**config.mk**
```make
export PLATFORM = asap7
export DESIGN_NAME = rgb_pixel_streamer
export DESIGN_NICKNAME = d
export VERILOG_FILES = /design/src/rtl/rgb_pixel_streamer.sv
export SDC_FILE = /design/constraint.sdc
export NUM_CORES = 1
export LEC_CHECK = 0
export ABC_AREA = 1
export ABC_CLOCK_PERIOD_IN_PS = 440
export BUFFER_PORTS_ARGS = -buffer_cell BUFx4_ASAP7_75t_R
export CAP_MARGIN = 20
export CORE_AREA = 1 1 8.5 12.4
export CORNER = WC
export DETAILED_ROUTE_END_ITERATION = 8
export DIE_AREA = 0 0 9.5 13.4
export HOLD_SLACK_MARGIN = 3.0
export MAX_ROUTING_LAYER = M5
export PLACE_DENSITY_LB_ADDON = 0.2
export SYNTH_ARGS = -nofsm -noshare
export SYNTH_HDL_FRONTEND = slang
export SYNTH_SLANG_ARGS = --single-unit
export TNS_END_PERCENT = 5
```
**constraint.sdc**
```tcl
# times in ps, capacitances in fF
create_clock -name clk -period 440 [get_ports clk]
set_input_delay 22 -clock clk [delete_from_list [all_inputs] [get_ports clk]]
set_output_delay 22 -clock clk [all_outputs]
set_load 2 [all_outputs]
```
**src/rtl/rgb_pixel_streamer.sv**
```systemverilog
// rgb_pixel_streamer: accepts packed RGB pixels on a valid/ready stream and
// replays them as three per-channel pixel/valid outputs in raster order.
// It tracks row/column position, inserts an idle gap after each row and
// tags start-of-frame, end-of-line and end-of-frame on the emitted pixel.
module rgb_pixel_streamer #(
    parameter int DATA_WIDTH = 8,
    parameter int IMG_W      = 32,
    parameter int IMG_H      = 32,
    parameter int LINE_GAP   = 2
) (
    input  logic                    clk,
    input  logic                    rst,
    input  logic                    start,
    input  logic                    abort,
    input  logic                    s_valid,
    input  logic [3*DATA_WIDTH-1:0] s_data,
    output logic                    s_ready,
    output logic [DATA_WIDTH-1:0]   pixel_in_r,
    output logic [DATA_WIDTH-1:0]   pixel_in_g,
    output logic [DATA_WIDTH-1:0]   pixel_in_b,
    output logic                    pixel_valid_r,
    output logic                    pixel_valid_g,
    output logic                    pixel_valid_b,
    output logic                    sof,
    output logic                    eol,
    output logic                    frame_done,
    output logic                    busy,
    output logic [15:0]             frame_cnt
);

    localparam int COL_W = (IMG_W > 1) ? $clog2(IMG_W) : 1;
    localparam int ROW_W = (IMG_H > 1) ? $clog2(IMG_H) : 1;
    localparam int GAP_W = (LINE_GAP > 1) ? $clog2(LINE_GAP) : 1;

    localparam logic [COL_W-1:0] COL_LAST = COL_W'(IMG_W - 1);
    localparam logic [ROW_W-1:0] ROW_LAST = ROW_W'(IMG_H - 1);
    // With no gap configured the GAP state is never entered, so the reload
    // value only has to be a legal constant.
    localparam logic [GAP_W-1:0] GAP_INIT = GAP_W'((LINE_GAP > 0) ? (LINE_GAP - 1) : 0);

    typedef enum logic [1:0] {
        IDLE   = 2'd0,
        STREAM = 2'd1,
        GAP    = 2'd2
    } state_t;

    state_t                  state_reg, state_next;
    logic [COL_W-1:0]        col_reg, col_next;
    logic [ROW_W-1:0]        row_reg, row_next;
    logic [GAP_W-1:0]        gap_reg, gap_next;
    logic [15:0]             frame_cnt_reg, frame_cnt_next;
    logic [3*DATA_WIDTH-1:0] pix_reg;
    logic                    valid_reg, valid_next;
    logic                    sof_reg, sof_next;
    logic                    eol_reg, eol_next;
    logic                    done_reg, done_next;
    logic                    load_pix;
    logic                    handshake;

    // Ready depends on state alone so upstream never sees a valid->ready loop.
    assign s_ready   = (state_reg == STREAM);
    assign busy      = (state_reg != IDLE);
    assign handshake = s_valid & s_ready;

    // State register plus position, gap and frame counters.
    always_ff @(posedge clk or negedge rst) begin
        if (!rst) begin
            state_reg     <= IDLE;
            col_reg       <= '0;
            row_reg       <= '0;
            gap_reg       <= '0;
            frame_cnt_reg <= '0;
        end else begin
            state_reg     <= state_next;
            col_reg       <= col_next;
            row_reg       <= row_next;
            gap_reg       <= gap_next;
            frame_cnt_reg <= frame_cnt_next;
        end
    end

    // Next-state, counter update and pixel tag decode.
    always_comb begin
        state_next     = state_reg;
        col_next       = col_reg;
        row_next       = row_reg;
        gap_next       = gap_reg;
        frame_cnt_next = frame_cnt_reg;
        valid_next     = 1'b0;
        sof_next       = 1'b0;
        eol_next       = 1'b0;
        done_next      = 1'b0;
        load_pix       = 1'b0;

        if (abort) begin
            // Abort wins over start and drops any handshake in this cycle.
            state_next = IDLE;
            col_next   = '0;
            row_next   = '0;
        end else begin
            case (state_reg)
                IDLE: begin
                    if (start) begin
                        state_next = STREAM;
                        col_next   = '0;
                        row_next   = '0;
                    end
                end
                STREAM: begin
                    if (handshake) begin
                        load_pix   = 1'b1;
                        valid_next = 1'b1;
                        sof_next   = (col_reg == '0) && (row_reg == '0);
                        eol_next   = (col_reg == COL_LAST);
                        if (col_reg < COL_LAST) begin
                            col_next = col_reg + 1'b1;
                        end else if (row_reg < ROW_LAST) begin
                            col_next = '0;
                            row_next = row_reg + 1'b1;
                            if (LINE_GAP != 0) begin
                                state_next = GAP;
                                gap_next   = GAP_INIT;
                            end
                        end else begin
                            // Last pixel of the frame: leave STREAM so that
                            // busy drops while frame_done is on the output.
                            done_next      = 1'b1;
                            state_next     = IDLE;
                            col_next       = '0;
                            row_next       = '0;
                            frame_cnt_next = frame_cnt_reg + 16'd1;
                        end
                    end
                end
                GAP: begin
                    if (gap_reg == '0) begin
                        state_next = STREAM;
                    end else begin
                        gap_next = gap_reg - 1'b1;
                    end
                end
                default: begin
                    state_next = IDLE;
                end
            endcase
        end
    end

    // Output pipeline stage: data holds through bubbles, tags pulse per pixel.
    always_ff @(posedge clk or negedge rst) begin
        if (!rst) begin
            pix_reg   <= '0;
            valid_reg <= 1'b0;
            sof_reg   <= 1'b0;
            eol_reg   <= 1'b0;
            done_reg  <= 1'b0;
        end else begin
            if (load_pix) begin
                pix_reg <= s_data;
            end
            valid_reg <= valid_next;
            sof_reg   <= sof_next;
            eol_reg   <= eol_next;
            done_reg  <= done_next;
        end
    end

    assign pixel_in_r    = pix_reg[3*DATA_WIDTH-1:2*DATA_WIDTH];
    assign pixel_in_g    = pix_reg[2*DATA_WIDTH-1:DATA_WIDTH];
    assign pixel_in_b    = pix_reg[DATA_WIDTH-1:0];
    assign pixel_valid_r = valid_reg;
    assign pixel_valid_g = valid_reg;
    assign pixel_valid_b = valid_reg;
    assign sof           = sof_reg;
    assign eol           = eol_reg;
    assign frame_done    = done_reg;
    assign frame_cnt     = frame_cnt_reg;

endmodule

```
**asap7_excerpts/config.mk**
```make
# Some lines of asap7/config.mk
# A value set with ?= is a default, which the design's own settings replace.
export DONT_USE_CELLS          = *x1p*_ASAP7* *xp*_ASAP7*
export DONT_USE_CELLS          += SDF* ICG*
export IO_PLACER_H             ?= M4
export IO_PLACER_V             ?= M5
export MIN_ROUTING_LAYER       ?= M2
export MIN_CLK_ROUTING_LAYER   ?= M4
export MAX_ROUTING_LAYER       ?= M7
```
**asap7_excerpts/tech.lef**
```lef
# Some lines of asap7/lef/asap7_tech_1x_201209.lef
LAYER M2
  TYPE ROUTING ;
  DIRECTION HORIZONTAL ;
  WIDTH 0.018 ;
  PITCH 0.045 0.036 ;
END M2
LAYER M3
  TYPE ROUTING ;
  DIRECTION VERTICAL ;
  PITCH 0.036 ;
  WIDTH 0.018 ;
END M3
LAYER M4
  TYPE ROUTING ;
  DIRECTION HORIZONTAL ;
  PITCH 0.048 ;
  WIDTH 0.024 ;
END M4
LAYER M5
  TYPE ROUTING ;
  DIRECTION VERTICAL ;
  PITCH 0.048 ;
  WIDTH 0.024 ;
END M5
LAYER M6
  TYPE ROUTING ;
  DIRECTION HORIZONTAL ;
  PITCH 0.064 ;
  WIDTH 0.032 ;
END M6
LAYER M7
  TYPE ROUTING ;
  DIRECTION VERTICAL ;
  PITCH 0.064 ;
  WIDTH 0.032 ;
  TYPE ROUTING ;
  DIRECTION VERTICAL ;
END M7
# Some lines of asap7/lef/asap7sc7p5t_28_R_1x_220121a.lef
SITE asap7sc7p5t
  CLASS CORE ;
  SIZE 0.054 BY 0.270 ;
END asap7sc7p5t
```
**asap7_excerpts/setRC.tcl**
```tcl
# Some lines of asap7/setRC.tcl
# Resistance in kohm and capacitance in fF, per um of wire. Final timing uses extracted values instead.
set_layer_rc -layer M2 -resistance 4.62311E-02 -capacitance 1.84542E-01
set_layer_rc -layer M3 -resistance 3.63251E-02 -capacitance 1.53955E-01
set_layer_rc -layer M4 -resistance 2.03083E-02 -capacitance 1.89434E-01
set_layer_rc -layer M5 -resistance 1.93005E-02 -capacitance 1.71593E-01
set_layer_rc -layer M6 -resistance 1.18619E-02 -capacitance 1.76146E-01
set_layer_rc -layer M7 -resistance 1.25311E-02 -capacitance 1.47030E-01
set_wire_rc -signal -resistance 3.23151E-02 -capacitance 1.73323E-01
set_wire_rc -clock -resistance 5.13971E-02 -capacitance 1.44549E-01
```
**asap7_excerpts/cells.lib**
```liberty
/* Excerpt of the cell library that the flow read, with its values unchanged. It holds, for a
   selection of cell families, the type with the most total area after synthesis (run 1). Some cells
   of the worst setup path after synthesis (run 1) are included. Some of that path's arcs have their
   delay table, with only the index points near the path's slews and loads. The other tables are
   samples, cut to their first index points. Units and nominal conditions, the same in each file,
   are given once. Other cells, attributes and tables are omitted. */
/* asap7/lib/NLDM/asap7sc7p5t_AO_RVT_SS_nldm_211120.lib.gz */
library (asap7sc7p5t_AO_RVT_SS_nldm_211120) {
  delay_model : table_lookup;
  capacitive_load_unit (1,ff);
  leakage_power_unit : "1pW";
  time_unit : "1ps";
  voltage_unit : "1V";
  input_threshold_pct_fall : 50;
  input_threshold_pct_rise : 50;
  nom_temperature : 100;
  nom_voltage : 0.63;
  output_threshold_pct_fall : 50;
  output_threshold_pct_rise : 50;
  slew_lower_threshold_pct_fall : 10;
  slew_lower_threshold_pct_rise : 10;
  slew_upper_threshold_pct_fall : 90;
  slew_upper_threshold_pct_rise : 90;
  operating_conditions (PVT_0P63V_100C) {
    process : 1;
    temperature : 100;
    voltage : 0.63;
  }
  cell (AO21x1_ASAP7_75t_R) {
    area : 0.08748;
    leakage_power () {
      value : 1595.57;
    }
    pin (Y) {
      direction : output;
      function : "(A1 * A2) + (B)";
    }
    pin (A1) {
      direction : input;
      capacitance : 0.514506;
      rise_capacitance : 0.514506;
      fall_capacitance : 0.50706;
    }
    pin (A2) {
      direction : input;
      capacitance : 0.528252;
      rise_capacitance : 0.528014;
      fall_capacitance : 0.528252;
    }
    pin (B) {
      direction : input;
      capacitance : 0.529141;
      rise_capacitance : 0.525341;
      fall_capacitance : 0.529141;
    }
  }
}
/* asap7/lib/NLDM/asap7sc7p5t_INVBUF_RVT_SS_nldm_220122.lib.gz */
library (asap7sc7p5t_INVBUF_RVT_SS_nldm_211120) {
  lu_table_template (delay_template_7x7_x1) {
    variable_1 : input_net_transition;
    variable_2 : total_output_net_capacitance;
  }
  cell (BUFx3_ASAP7_75t_R) {
    area : 0.08748;
    pin (Y) {
      direction : output;
      function : "A";
      timing () {
        related_pin : "A";
        timing_sense : positive_unate;
        timing_type : combinational;
        cell_fall (delay_template_7x7_x1) {
          index_1 ("20, 40, 80");
          index_2 ("5.76, 11.52");
          values ( \
            "39.1304, 49.1311", \
            "46.0787, 56.0753", \
            "57.2445, 67.4644" \
          );
        }
      }
    }
    pin (A) {
      direction : input;
      capacitance : 0.587707;
      rise_capacitance : 0.587656;
      fall_capacitance : 0.587707;
    }
  }
  cell (INVx1_ASAP7_75t_R) {
    area : 0.04374;
    leakage_power () {
      value : 707.158;
    }
    pin (Y) {
      direction : output;
      function : "!A";
    }
    pin (A) {
      direction : input;
      capacitance : 0.578766;
      rise_capacitance : 0.578766;
      fall_capacitance : 0.578112;
    }
  }
  cell (INVx2_ASAP7_75t_R) {
    area : 0.05832;
    pin (Y) {
      direction : output;
      function : "!A";
      timing () {
        related_pin : "A";
        timing_sense : negative_unate;
        timing_type : combinational;
        cell_rise (delay_template_7x7_x1) {
          index_1 ("10, 20");
          index_2 ("1.44, 2.88");
          values ( \
            "10.9434, 15.7006", \
            "14.43, 19.3887" \
          );
        }
      }
    }
    pin (A) {
      direction : input;
      capacitance : 1.10936;
      rise_capacitance : 1.10936;
      fall_capacitance : 1.10765;
    }
  }
}
/* asap7/lib/NLDM/asap7sc7p5t_SEQ_RVT_SS_nldm_220123.lib */
library (asap7sc7p5t_SEQ_RVT_SS_nldm_220123) {
  lu_table_template (delay_template_7x7) {
    variable_1 : input_net_transition;
    variable_2 : total_output_net_capacitance;
  }
  power_lut_template (passive_power_template_7x1) {
    variable_1 : input_transition_time;
  }
  cell (DFFASRHQNx1_ASAP7_75t_R) {
    area : 0.37908;
    leakage_power () {
      value : 4004.39;
    }
    pin (QN) {
      direction : output;
      function : "IQN";
      timing () {
        related_pin : "CLK";
        timing_sense : non_unate;
        timing_type : rising_edge;
        cell_fall (delay_template_7x7) {
          index_1 ("5, 10, 20");
          index_2 ("0.72, 1.44");
          values ( \
            "80.3453, 89.6984", \
            "82.1774, 91.5516", \
            "85.879, 95.2297" \
          );
        }
      }
    }
    pin (CLK) {
      direction : input;
      capacitance : 0.433982;
      rise_capacitance : 0.433982;
      fall_capacitance : 0.433396;
      internal_power () {
        when : "(!D * !RESETN * !SETN * !QN)";
        rise_power (passive_power_template_7x1) {
          index_1 ("5, 10, 20");
          values ( \
            "0.212268, 0.210696, 0.208206" \
          );
        }
      }
    }
    pin (D) {
      direction : input;
      capacitance : 0.527811;
      rise_capacitance : 0.527811;
      fall_capacitance : 0.521693;
    }
    pin (RESETN) {
      direction : input;
      capacitance : 0.704025;
      rise_capacitance : 0.704025;
      fall_capacitance : 0.701066;
    }
    pin (SETN) {
      direction : input;
      capacitance : 1.02641;
      rise_capacitance : 1.02641;
      fall_capacitance : 1.0259;
    }
    ff (IQN,IQNN) {
      clear : "!SETN";
      clocked_on : "CLK";
      next_state : "!D";
      preset : "!RESETN";
    }
  }
}
/* asap7/lib/NLDM/asap7sc7p5t_SIMPLE_RVT_SS_nldm_211120.lib.gz */
library (asap7sc7p5t_SIMPLE_RVT_SS_nldm_211120) {
  lu_table_template (delay_template_7x7_x1) {
    variable_1 : input_net_transition;
    variable_2 : total_output_net_capacitance;
  }
  power_lut_template (power_template_7x7_x1) {
    variable_1 : input_transition_time;
    variable_2 : total_output_net_capacitance;
  }
  cell (AND2x2_ASAP7_75t_R) {
    area : 0.08748;
    leakage_power () {
      value : 2258.46;
    }
    pin (Y) {
      direction : output;
      function : "(A * B)";
      internal_power () {
        related_pin : "B";
        rise_power (power_template_7x7_x1) {
          index_1 ("5, 10");
          index_2 ("1.44, 2.88, 5.76");
          values ( \
            "0.138848, 0.144898, 0.150271", \
            "0.13715, 0.142799, 0.148319" \
          );
        }
      }
    }
    pin (A) {
      direction : input;
      capacitance : 0.447496;
      rise_capacitance : 0.447496;
      fall_capacitance : 0.437154;
    }
    pin (B) {
      direction : input;
      capacitance : 0.490388;
      rise_capacitance : 0.489888;
      fall_capacitance : 0.490388;
    }
  }
  cell (NAND3x2_ASAP7_75t_R) {
    area : 0.2916;
    pin (Y) {
      direction : output;
      function : "(!A) + (!B) + (!C)";
      timing () {
        related_pin : "A";
        timing_sense : negative_unate;
        timing_type : combinational;
        cell_rise (delay_template_7x7_x1) {
          index_1 ("20, 40, 80, 160");
          index_2 ("2.88, 5.76, 11.52");
          values ( \
            "24.8414, 34.5665, 53.5123", \
            "31.8932, 41.5357, 60.6683", \
            "42.4846, 55.3543, 75.2218", \
            "57.3327, 75.1192, 102.187" \
          );
        }
      }
    }
    pin (A) {
      direction : input;
      capacitance : 2.46724;
      rise_capacitance : 2.46419;
      fall_capacitance : 2.46724;
    }
    pin (B) {
      direction : input;
      capacitance : 2.40927;
      rise_capacitance : 2.40927;
      fall_capacitance : 2.32231;
    }
    pin (C) {
      direction : input;
      capacitance : 2.20627;
      rise_capacitance : 2.20627;
      fall_capacitance : 2.10353;
    }
  }
  cell (NOR3x2_ASAP7_75t_R) {
    area : 0.2916;
    pin (Y) {
      direction : output;
      function : "(!A * !B * !C)";
      timing () {
        related_pin : "A";
        timing_sense : negative_unate;
        timing_type : combinational;
        cell_fall (delay_template_7x7_x1) {
          index_1 ("80, 160, 320");
          index_2 ("1.44, 2.88, 5.76");
          values ( \
            "31.1757, 38.1196, 48.9429", \
            "43.26, 52.4069, 67.512", \
            "61.3517, 74.1373, 94.5289" \
          );
        }
      }
    }
    pin (A) {
      direction : input;
      capacitance : 2.50344;
      rise_capacitance : 2.50344;
      fall_capacitance : 2.49566;
    }
    pin (B) {
      direction : input;
      capacitance : 2.43679;
      rise_capacitance : 2.37101;
      fall_capacitance : 2.43679;
    }
    pin (C) {
      direction : input;
      capacitance : 2.24021;
      rise_capacitance : 2.15452;
      fall_capacitance : 2.24021;
    }
  }
}
```
; ---- Word level (Yosys, flattened, before mapping)
; Index checks and enable logic that the tools add are counted.
[op_classes]
addsub = 4
magnitude_cmp = 2
n_eq_ne = 10
muxes = 36
bitwise_logic = 4
reduce_logical = 12
[op_table]
columns = cell, n
row1 = two-way mux 5 bit, 8
row2 = one-hot mux 5 bit (2 select lines), 2
row3 = two-way mux 1 bit, 18
row4 = "adder 16 x 1 -> 16 bit, second input constant", 1
row5 = two-way mux 2 bit, 6
row6 = "adder 5 x 1 -> 5 bit, second input constant", 2
row7 = logical NOT 5 bit, 2
row8 = "less-than comparator 5 bit, second input constant", 2
row9 = AND reduction 5 bit, 2
row10 = "inequality test 3 bit, second input constant", 3
row11 = AND reduction 4 bit, 2
row12 = one-hot mux 2 bit (3 select lines), 1
row13 = "== test 5 bit, second input constant", 1
row14 = "inequality test 2 x 1 -> 1 bit, second input constant", 2
row15 = nonzero test 2 bit, 2
row16 = "inequality test 3 x 2 -> 1 bit, second input constant", 1
row17 = NOT 1 bit, 3
row18 = AND reduction 3 bit, 1
row19 = nonzero test 3 bit, 1
row20 = "== test 2 x 1 -> 1 bit, second input constant", 1
row21 = "== test 2 bit, second input constant", 1
row22 = logical NOT 2 bit, 1
row23 = "inequality test 2 bit, second input constant", 1
row24 = one-hot mux 1 bit (2 select lines), 1
row25 = 3 further kinds, 3
[totals]
reg_bits = 57
inputBits = 29
output_inout_bits = 48
elab_cells = 78

; ---- Logic depth before layout (Yosys ltp)
; Gate-level depths: netlist (run 1).
[depth]
word_depth = 6
mapped_depth = 10
ltp_nobuf = 9

; ---- Least setup slack after synthesis (run 1)
; Ideal clock, no wire load.
[synth_path]
path_kind = reg-to-reg
startpoint = reg state_reg[1]
endpoint = reg frame_cnt_reg[0], in the netlist frame_cnt[0]
setup_ps = 34.7
arrival_time_ps = 362.4
slack_ps = 43.0
path_stages_with_launch = 8
cell_sequence = DFFASRHQNx1 > BUFx6f > INVx2 > NOR2x2 > NAND3x2 > NOR3x2 > BUFx3 > XOR2x2
[synth_via]
elab_chain_cells = 3
[synth_lines]
columns = element, line_no
row1 = start: declaration, 47  ; state_t state_reg, state_next;
row2 = start signal: assignment, 74  ; state_reg <= state_next;
row3 = == test 2 x 1 -> 1 bit *, 61  ; assign s_ready = (state_reg == STREAM);
row4 = named net s_ready, 17  ; output logic s_ready,
row5 = bitwise AND 1 bit, 63  ; assign handshake = s_valid & s_ready;
row6 = AND reduction 5 bit (no line) *, n/a
row7 = end signal: assignment, 78  ; frame_cnt_reg <= frame_cnt_next;
row8 = end: declaration, 51  ; logic [15:0] frame_cnt_reg, frame_cnt_next;
; The timed path passes the listed nets; every way through them passes the cells marked *.
; A chain may end at the register's enable or synchronous reset.

; ---- Worst setup path in the final report (run 1)
[layout_path]
startpoint = reg state_reg[0]
endpoint = reg sof_reg, in the netlist sof
[layout_via]
elab_chain_cells = 5
[layout_lines]
columns = element, line_no
row1 = == test 2 x 1 -> 1 bit *, "61, 101"
row2 = bitwise AND 1 bit, 63
row3 = two-way mux 1 bit, 110  ; if (handshake) begin
row4 = two-way mux 1 bit *, 101  ; case (state_reg)
row5 = two-way mux 1 bit *, 95  ; if (abort) begin
row6 = named net sof_next, 54  ; logic sof_reg, sof_next;
row7 = end signal: assignment, 162  ; sof_reg <= sof_next;
row8 = end: declaration, 54
; Marks and branches as above.

; ---- Cells and area after synthesis (run 1), for the excerpt's cell types
[synth_cells_by_type]
columns = lib_cell, n, total_area_um2
row1 = DFFASRHQNx1, 57, 21.608
row2 = AND2x2, 34, 2.974
row3 = AO21x1, 32, 2.799
row4 = INVx1, 54, 2.362
row5 = NAND3x2, 3, 0.875
row6 = INVx2, 6, 0.350
row7 = NOR3x2, 1, 0.292
row8 = BUFx3, 3, 0.262
row9 = other types (21), 115, 13.093
row10 = total, 305, 44.615

; ---- Worst setup path after synthesis (run 1), arc by arc
; Ideal clock, no wire load.
[synth_launch]
path_kind = reg-to-reg
launch_clock_arrival_ps = 0.0
[synth_arcs]
columns = lib_cell, arc, edge_in_out, input_slew_ps, fanout, output_load_fF, cell_delay_ps
row1 = DFFASRHQNx1, CLK -> QN, rise -> fall, 0.0, 1, 1.12, 83.7
row2 = BUFx6f, A -> Y, fall -> fall, 40.5, 6, 5.25, 38.6
row3 = INVx2, A -> Y, fall -> rise, 16.8, 1, 1.93, 15.0
row4 = NOR2x2, B -> Y, rise -> fall, 18.2, 3, 6.38, 27.4
row5 = NAND3x2, A -> Y, fall -> rise, 53.1, 10, 9.00, 57.0
row6 = NOR3x2, A -> Y, rise -> fall, 84.1, 2, 2.76, 38.3
row7 = BUFx3, A -> Y, fall -> fall, 41.2, 10, 7.69, 49.8
row8 = XOR2x2, A -> Y, fall -> rise, 32.9, 1, 0.53, 52.7
[synth_path_end]
arrival_time_ps = 362.4
t_required_ps = 405.3
slack_ps = 43.0

==> results.toml, run 1 <==
[outcome]
status = "completed"

[synth]
async_flop_share_pct = 100.0
syn_area_um2 = 44.62
synthFlopType = "DFFASRHQNx1"
yosysTopAreaCellShare_pct = 48.43
synth_compound_area_share_pct = 11.05
synthAdderAreaFrac_pct = 0
synth.most_common_cell = "DFFASRHQNx1"
yosysWarnings = 1
synth_area_leaders = "DFFASRHQNx1, AND2x2, AO21x1, INVx1, NOR2x1"
ys_seq_area_share_pct = 48.43
ys_seq_elements = 57
synth-simple-area-share_pct = 26.21
ys_types = 29
synth_xor_area_share_pct = 5.654
synth.largest_area_cell = "DFFASRHQNx1"
synth_comb_area_leader = "simple AND/OR/NAND/NOR gates"
syn_inst = 305
synth.top_cells.by_count = "DFFASRHQNx1, INVx1, AND2x2"
synth_area_per_cell_um2 = 0.1463

[floorplanning]
core_um2 = 82.49
die_h_um = 13.40
pin_count = 77
fp.dieArea_um2 = 127.3
rows = 41
die_w_um = 9.500
start_util_pct = 54.08

[critical_path]
end_kind = "flip-flop"
path_class = "flip-flop to flip-flop"
crit_fanout = 27
start_kind = "flip-flop"
worstPathArrival_ps = 464
cp.required_ps = 499

[routing]
drt-total-wl_um = 868
dr_wl_m4_um = 59
vias_per_cell = 5.414
drt_first_pass_iters = 4
dr_wl_m3_um = 481
remaining_drc_errors = 0
via_count = 3167
drt_iter0_drc = 24
drt-m2-wl_um = 265
wl_per_cell_um = 1.484
antenna_left = 0

[sta]
final.setup.tns_ps = 0
fmax_mhz = 2470
tightest_slew_ps = 115.3
maxSlewViolCount = 0
timing.final.crit_period_ps = 404.9
final.period_utilization_pct = 92.02
rsz0062_at_grt = "no"
setup_violations = 0
slew_headroom_pct = 63.98
final-hold-violation-count = 0
fin_skew_ps = 5.997

[place]
place_inst = 517
gp_congestion = 0.5572
port_buffers = 76
dp_hpwl_um = 610.6

[final_layout]
fill_cells = 438
final_nets = 527
areaGrowthSynthToFinish_pct = 40.20
drive_gt1_share_pct = 42.54
final-instance-count-excl-fill = 585
largest_reg_flops = 24
diodes = 0

[clocking]
clk_pin_slew_ps = 29
cts.sinks = 57
cts_tree = "built"
ctsHoldBuffers = 52
cts_setup_buffers = 0
htreeDepth = 3
numCtsBuffers = 9
clock_latency_ps = 90
clock_path_buffers = 2
clockRootBuffer = "BUFx4"

[global_route]
grt_usage_pct = 11.85
grt_overflow = 0
grt_max_degree = 58
grt_pass1_wl_um = 1448
first_global_vias = 3138

[job]
max_cap_viol_count = 0

[min_path]
worstHoldPathType = "input pin to flip-flop"

[power]
power.density_nw_per_um2 = 6747
vdd_drop_max_mv = 3.707
leakagePower_nw = 704.8
==> where the power goes <==
group	leakage, nW	total, mW	internal (mW)	switching (mW)
combinational	546	0.186	0.101	0.0837
clock	27.3	0.0911	0.0455	0.0456
sequential	131	0.145	0.135	0.00978
total	705	0.422	0.282	0.139
==> logic make-up after synthesis <==
family / after synthesis
buf+inv: 71
simple gates: 111
flops: 57
xor+xnor: 15
compound gates: 50
other cells: 1
==> through the flow <==
step	cell area (um2)	setup slack (ps)	utilization, %	power, mW	hold slack [ps]
finish	62.55	35.13	75.82	0.4220	6.314
detailed placement	56.99	38.93	69.09	0.3265	70.65
CTS	62.55	35.58	75.82	0.4229	3.784
floorplan	47.06	42.96	-	0.2607	-6.248
global route	62.55	21.49	75.82	0.4373	4.385
global placement	56.99	43.89	69.09	0.3248	70.21
==> critical path, stage by stage, from the launching register on <==
cell,delay [ps]
DFFASRHQNx1,124
NOR2x2,43
NAND3x2,35
BUFx6f,49
INVx2,18
BUFx6f,43
AND4x1,52
==> per-layer routing <==
layer  vias to the layer above  part of all wire (%)  GRT usage, %
M4                          64                   6.8         2.848
M1                        1244                     -             -
M7                           -                     0             -
M6                           0                     0             -
M5                           0                   7.0         4.650
M3                         157                    55         19.75
M2                        1702                    31         17.02
==> placed cells by master (no fill, tap or decap), types with 7 or more instances in the layout <==
| cell | instances |
|---|---|
| AND3x1 | 7 |
| DFFASRHQNx1 | 57 |
| TIEHIx1 | 57 |
| INVx1 | 54 |
| NAND3x1 | 8 |
| OAI21x1 | 8 |
| BUFx4 | 85 |
| AO21x1 | 32 |
| AND2x2 | 34 |
| NAND2x1 | 17 |
| XOR2x1 | 8 |
| BUFx2 | 57 |
| NOR2x1 | 25 |
==> final cells by class <==
type	count	area [um2]	area share (%)
Inverter	60	2.712	4.336
Timing Repair Buffer	137	12.54	20.05
Tie cell	57	2.493	3.986
Multi-Input combinational cell	176	19.14	30.61
Sequential cell	57	21.61	34.55
Clock buffer	12	1.341	2.145
Tap cell	82	2.391	3.823
Clock inverter	4	0.3208	0.5128
==> path summary, 6_finish.rpt <==
check	start	to	slack, ps	cells after the start
max in group asynchronous	rst	pix_reg[1]$_DFFE_PN0P_	376	4
min reg2reg	gap_reg$_DFFE_PN0P_	gap_reg$_DFFE_PN0P_	83	1
max	state_reg[0]$_DFFE_PN0P_	sof$_DFF_PN0_	35	6
min	s_valid	eol$_DFF_PN0_	6	3
min in group asynchronous	rst	state_reg[0]$_DFFE_PN0P_	19	4
max reg2reg	state_reg[0]$_DFFE_PN0P_	sof$_DFF_PN0_	35	6
No activity file was read; power rests on OpenSTA's default activity.
==> inputs of run 2 (changes only) <==
Settings changed: RECOVER_POWER set to 25.
==> results.toml, run 2 (synthesis gave the netlist of run 1 again) <==
[place]
placement.cell_area_um2 = 56.99
port_buffers = 76
gp_congestion = 0.5572
dp_hpwl_um = 610.6

[final_layout]
fill_cells = 440
final_nets = 527
diodes = 0
layout_common_cells = "BUFx4, BUFx2, DFFASRHQNx1, TIEHIx1, INVx1"
final_common_cell = "BUFx4"
drive_gt1_share_pct = 42.54
ff_latch_area_um2 = 21.61
multiInputGateArea_um2 = 19.14
largest_reg_flops = 24
stdcell_area_um2 = 62.45
areaGrowthSynthToFinish_pct = 39.97

[sta]
final.period_utilization_pct = 92.03
final.setup.tns_ps = 0
rsz0062_at_grt = "no"
tightest_slew_ps = 399.9
fmax_mhz = 2469
timing.final.crit_period_ps = 405.0
final-hold-violation-count = 0
setup_violations = 0
maxSlewViolCount = 58
fin_skew_ps = 5.964
slew_headroom_pct = -24.97

[routing]
via_count = 3202
wl_per_cell_um = 1.492
routed.top_layer = "M5"
dr_wl_m3_um = 491
drt-m2-wl_um = 265
drt_iter0_drc = 33
drt-total-wl_um = 873
remaining_drc_errors = 0
drt_first_pass_iters = 3
dr_wl_m4_um = 58
vias_per_cell = 5.474
antenna_left = 0

[floorplanning]
core_um2 = 82.49
pin_count = 77
rows = 41
die_h_um = 13.40
start_util_pct = 54.08
fp.dieArea_um2 = 127.3
die_w_um = 9.500

[critical_path]
crit_chain = "NOR2x2 -> NAND3x2 -> BUFx6f -> INVx2 -> BUFx6f -> AND4x1"
worstPathArrival_ps = 464
path_class = "flip-flop to flip-flop"
crit_slowest_cell = "DFFASRHQNx1"
crit_fanout = 27
start_kind = "flip-flop"
crit_path_max_incr_delay_ps = 124
cp.required_ps = 500
critPathTopFamily = "simple AND/OR/NAND/NOR gates"
crit_path_frequent_cell = "BUFx6f"
worstPathBufferInverterCount = 3
end_kind = "flip-flop"

[clocking]
cts_setup_buffers = 0
numCtsBuffers = 9
clk_pin_slew_ps = 29
ctsHoldBuffers = 52
cts_tree = "built"
clockRootBuffer = "BUFx4"
clock_latency_ps = 90
htreeDepth = 3
cts.sinks = 57
clock_path_buffers = 2

[power]
vdd_drop_max_mv = 3.707
power.density_nw_per_um2 = 6757
leakagePower_nw = 702.4

[global_route]
grt_usage_pct = 11.85
grt_max_degree = 58
grt_pass1_wl_um = 1448
first_global_vias = 3138
grt_overflow = 0

[job]
max_cap_viol_count = 0

[outcome]
status = "complete, but fails checks"
violations = "max-slew violations"

[min_path]
worstHoldPathType = "input pin to flip-flop"
[run 2: per-stage QoR]
step	std cells	total power, mW	worst slack, ps	util [%]	hold slack (ps)
floorplan	361	0.2607	42.96	-	-6.248
global placement	517	0.3248	43.89	69.09	70.21
detailed placement	517	0.3265	38.93	69.09	70.65
CTS	585	0.4229	35.58	75.82	3.784
global route	585	0.4372	21.49	75.70	4.385
finish	585	0.4219	35.05	75.70	6.433
[run 2: area by class of cell]
| class | instances | area share (%) |
|---|---|---|
| clock inverter | 4 | 0.5137 |
| inverter | 60 | 4.343 |
| timing repair buffer | 137 | 19.92 |
| clock buffer | 12 | 2.148 |
| multi-input combinational | 176 | 30.66 |
| sequential | 57 | 34.60 |
| tap | 82 | 3.829 |
| tie | 57 | 3.993 |
[run 2: worst min-delay path: stages]
cell and delay [ps]:
BUFx4 37, NAND3x2 34, NOR2x2 24
[run 2: final timing paths]
check,to,slack (ps),depth (start not counted),start
min in group asynchronous,eol$_DFF_PN0_,95,4,rst
max in group asynchronous,pixel_valid_b$_DFF_PN0_,259,4,rst
hold reg to reg,gap_reg$_DFFE_PN0P_,84,1,gap_reg$_DFFE_PN0P_
setup reg to reg,sof$_DFF_PN0_,35,6,state_reg[0]$_DFFE_PN0P_
hold / removal,eol$_DFF_PN0_,6,3,s_valid
setup / recovery,sof$_DFF_PN0_,35,6,state_reg[0]$_DFFE_PN0P_
[run 2: where the power goes]
group / internal, mW / switching [mW] / total [mW]
registers: 0.135 / 0.00981 / 0.145
logic: 0.101 / 0.0837 / 0.185
clock network: 0.0455 / 0.0455 / 0.0910
[run 2: routing by layer]
layer / track usage (%) / vias up
M7: - / -
M6: - / 0
M5: 4.650 / 0
M4: 2.848 / 65
M3: 19.75 / 165
M2: 17.02 / 1728
M1: - / 1244
==> inputs of run 3 (changes only) <==
Settings changed: GPL_TIMING_DRIVEN set to 0.
==> results.toml, run 3 (synthesis gave the netlist of run 1 again) <==
[power]
vdd_drop_max_mv = 3.628
clkPwrFrac_pct = 20.9
p_sw_mw = 0.1389
power.density_nw_per_um2 = 6677
pwr-share-comb_pct = 44.6
power.internal_mw = 0.2812
sw_frac_of_total_pct = 33.01
leakagePower_nw = 718.4
p_seq_share_pct = 34.6
finalPower_mw = 0.4209

[floorplanning]
die_w_um = 9.500
core_um2 = 82.49
die_h_um = 13.40
pin_count = 77
fp.dieArea_um2 = 127.3
start_util_pct = 54.08
rows = 41

[final_layout]
diodes = 0
areaGrowthSynthToFinish_pct = 41.27
layout_common_cells = "BUFx4, BUFx2, DFFASRHQNx1, TIEHIx1, INVx1"
drive_gt1_share_pct = 43.33
final_common_cell = "BUFx4"
fill_cells = 427
finalCoreUtilization_pct = 76.41
final_nets = 534
largest_reg_flops = 24

[clocking]
numCtsBuffers = 9
clock_latency_ps = 88
clockRootBuffer = "BUFx4"
cts_tree = "built"
htreeDepth = 3
cts.sinks = 57
clk_pin_slew_ps = 31
clock_path_buffers = 2

[routing]
drt-total-wl_um = 839
drt_iter0_drc = 32
drt_first_pass_iters = 4
wl_per_cell_um = 1.417
vias_per_cell = 5.416
via_count = 3206
remaining_drc_errors = 0
antenna_left = 0

[global_route]
grt_max_degree = 55
m2_usage_pct = 15.29
grt_overflow = 0
use_m3_pct = 19.77
grt_pass1_wl_um = 1411
busiest_layer = "M3"
grt_usage_pct = 11.40
first_global_vias = 3179
grt.m4_usage_pct = 3.241

[place]
dp_hpwl_um = 604.1
port_buffers = 76
gp_congestion = 0.5473
place_ws_ps = 20.33

[sta]
slew_headroom_pct = -17.07
tightest_slew_ps = 374.6
fmax_mhz = 2375
hold_ws_ps = 19.61
final.period_utilization_pct = 95.69
fin_skew_ps = 5.634
final-hold-violation-count = 0
setup_ws_ps = 18.98
maxSlewViolCount = 55
rsz0062_at_grt = "no"
timing.final.crit_period_ps = 421.0
final.setup.tns_ps = 0
setup_violations = 0

[critical_path]
crit_path_frequent_cell = "INVx2"
cp-endpoint = "row_reg[2]$_DFFE_PN0P_"
end_kind = "flip-flop"
worstPathBufferInverterCount = 2
path_depth = 7
worst_r2r_endpoint = "row_reg[2]$_DFFE_PN0P_"
crit_path_max_incr_delay_ps = 107
r2r_slack_ps = 19
cp.required_ps = 495
reg2reg_depth = 7
start_kind = "flip-flop"
path_class = "flip-flop to flip-flop"
worstPathArrival_ps = 476
crit_fanout = 6
crit_start = "col_reg[0]$_DFFE_PN0P_"
crit_slowest_cell = "DFFASRHQNx1"
rr_startpoint = "col_reg[0]$_DFFE_PN0P_"
crit_chain = "NOR2x1 -> NAND3x1 -> AND2x2 -> INVx2 -> NAND2x1 -> INVx2 -> OAI21x1"
critPathTopFamily = "simple AND/OR/NAND/NOR gates"

[job]
max_cap_viol_count = 0

[outcome]
violations = "max-slew violations"
status = "complete, but fails checks"

[min_path]
worstHoldPathType = "input pin to flip-flop"
run 3: power groups by stage:
stage / Sequential [mW] / Combinational, mW / Clock, mW
after global placement: 0.148 / 0.177 / 0
after detailed placement: 0.148 / 0.179 / 0
after CTS: 0.145 / 0.186 / 0.0885
final: 0.145 / 0.188 / 0.0878
after floorplan: 0.147 / 0.114 / 0
after global routing: 0.147 / 0.196 / 0.0925
run 3: layout make-up:
cell class / count / area, um2 / share of cell area (%)
sequential: 57 / 21.61 / 34.28
multi-input combinational: 176 / 19.14 / 30.37
timing repair buffer: 133 / 11.98 / 19.01
inverter: 60 / 2.712 / 4.303
tie: 57 / 2.493 / 3.956
tap: 82 / 2.391 / 3.794
clock buffer: 12 / 1.268 / 2.012
buffer: 11 / 1.108 / 1.758
clock inverter: 4 / 0.3208 / 0.5089
run 3: metal layers:
metal | share of wire (%) | vias to the layer above | wire length [um]
M7 | 0 | - | 0
M6 | 0 | 0 | 0
M5 | 6.4 | 0 | 54
M4 | 7.4 | 63 | 62
M3 | 57 | 154 | 475
M2 | 29 | 1735 | 247
M1 | - | 1254 | -
run 3: worst min-delay path by stage:
stage	end	cells after the start	start	slack, ps
after floorplan	col_reg[0]$_DFFE_PN0P_	0	rst	-6
after global placement	pix_reg[2]$_DFFE_PN0P_	2	s_data[2]	70
after detailed placement	pix_reg[9]$_DFFE_PN0P_	2	s_data[9]	71
after CTS	state_reg[0]$_DFFE_PN0P_	5	start	16
after global routing	state_reg[0]$_DFFE_PN0P_	5	start	16
final	eol$_DFF_PN0_	4	s_valid	20
run 3: what timing repair did:
action                                  4_1_cts  5_1_grt
endpoints found under the setup margin        0        2
hold buffers                                 54        0
hold endpoints to repair                     82        0
setup buffers                                 0        3
run 3: tightest hold or removal path, stage by stage:
cell and delay, ps:
BUFx4 37, NAND3x2 24, BUFx2 32, NOR2x2 16
run 3: through the flow:
stage	cell area, um2	std cells
2_1_floorplan	47.06	361
3_3_place_gp	57.21	519
3_5_place_dp	57.21	519
4_1_cts	62.84	589
5_1_grt	63.03	592
6_report	63.03	592
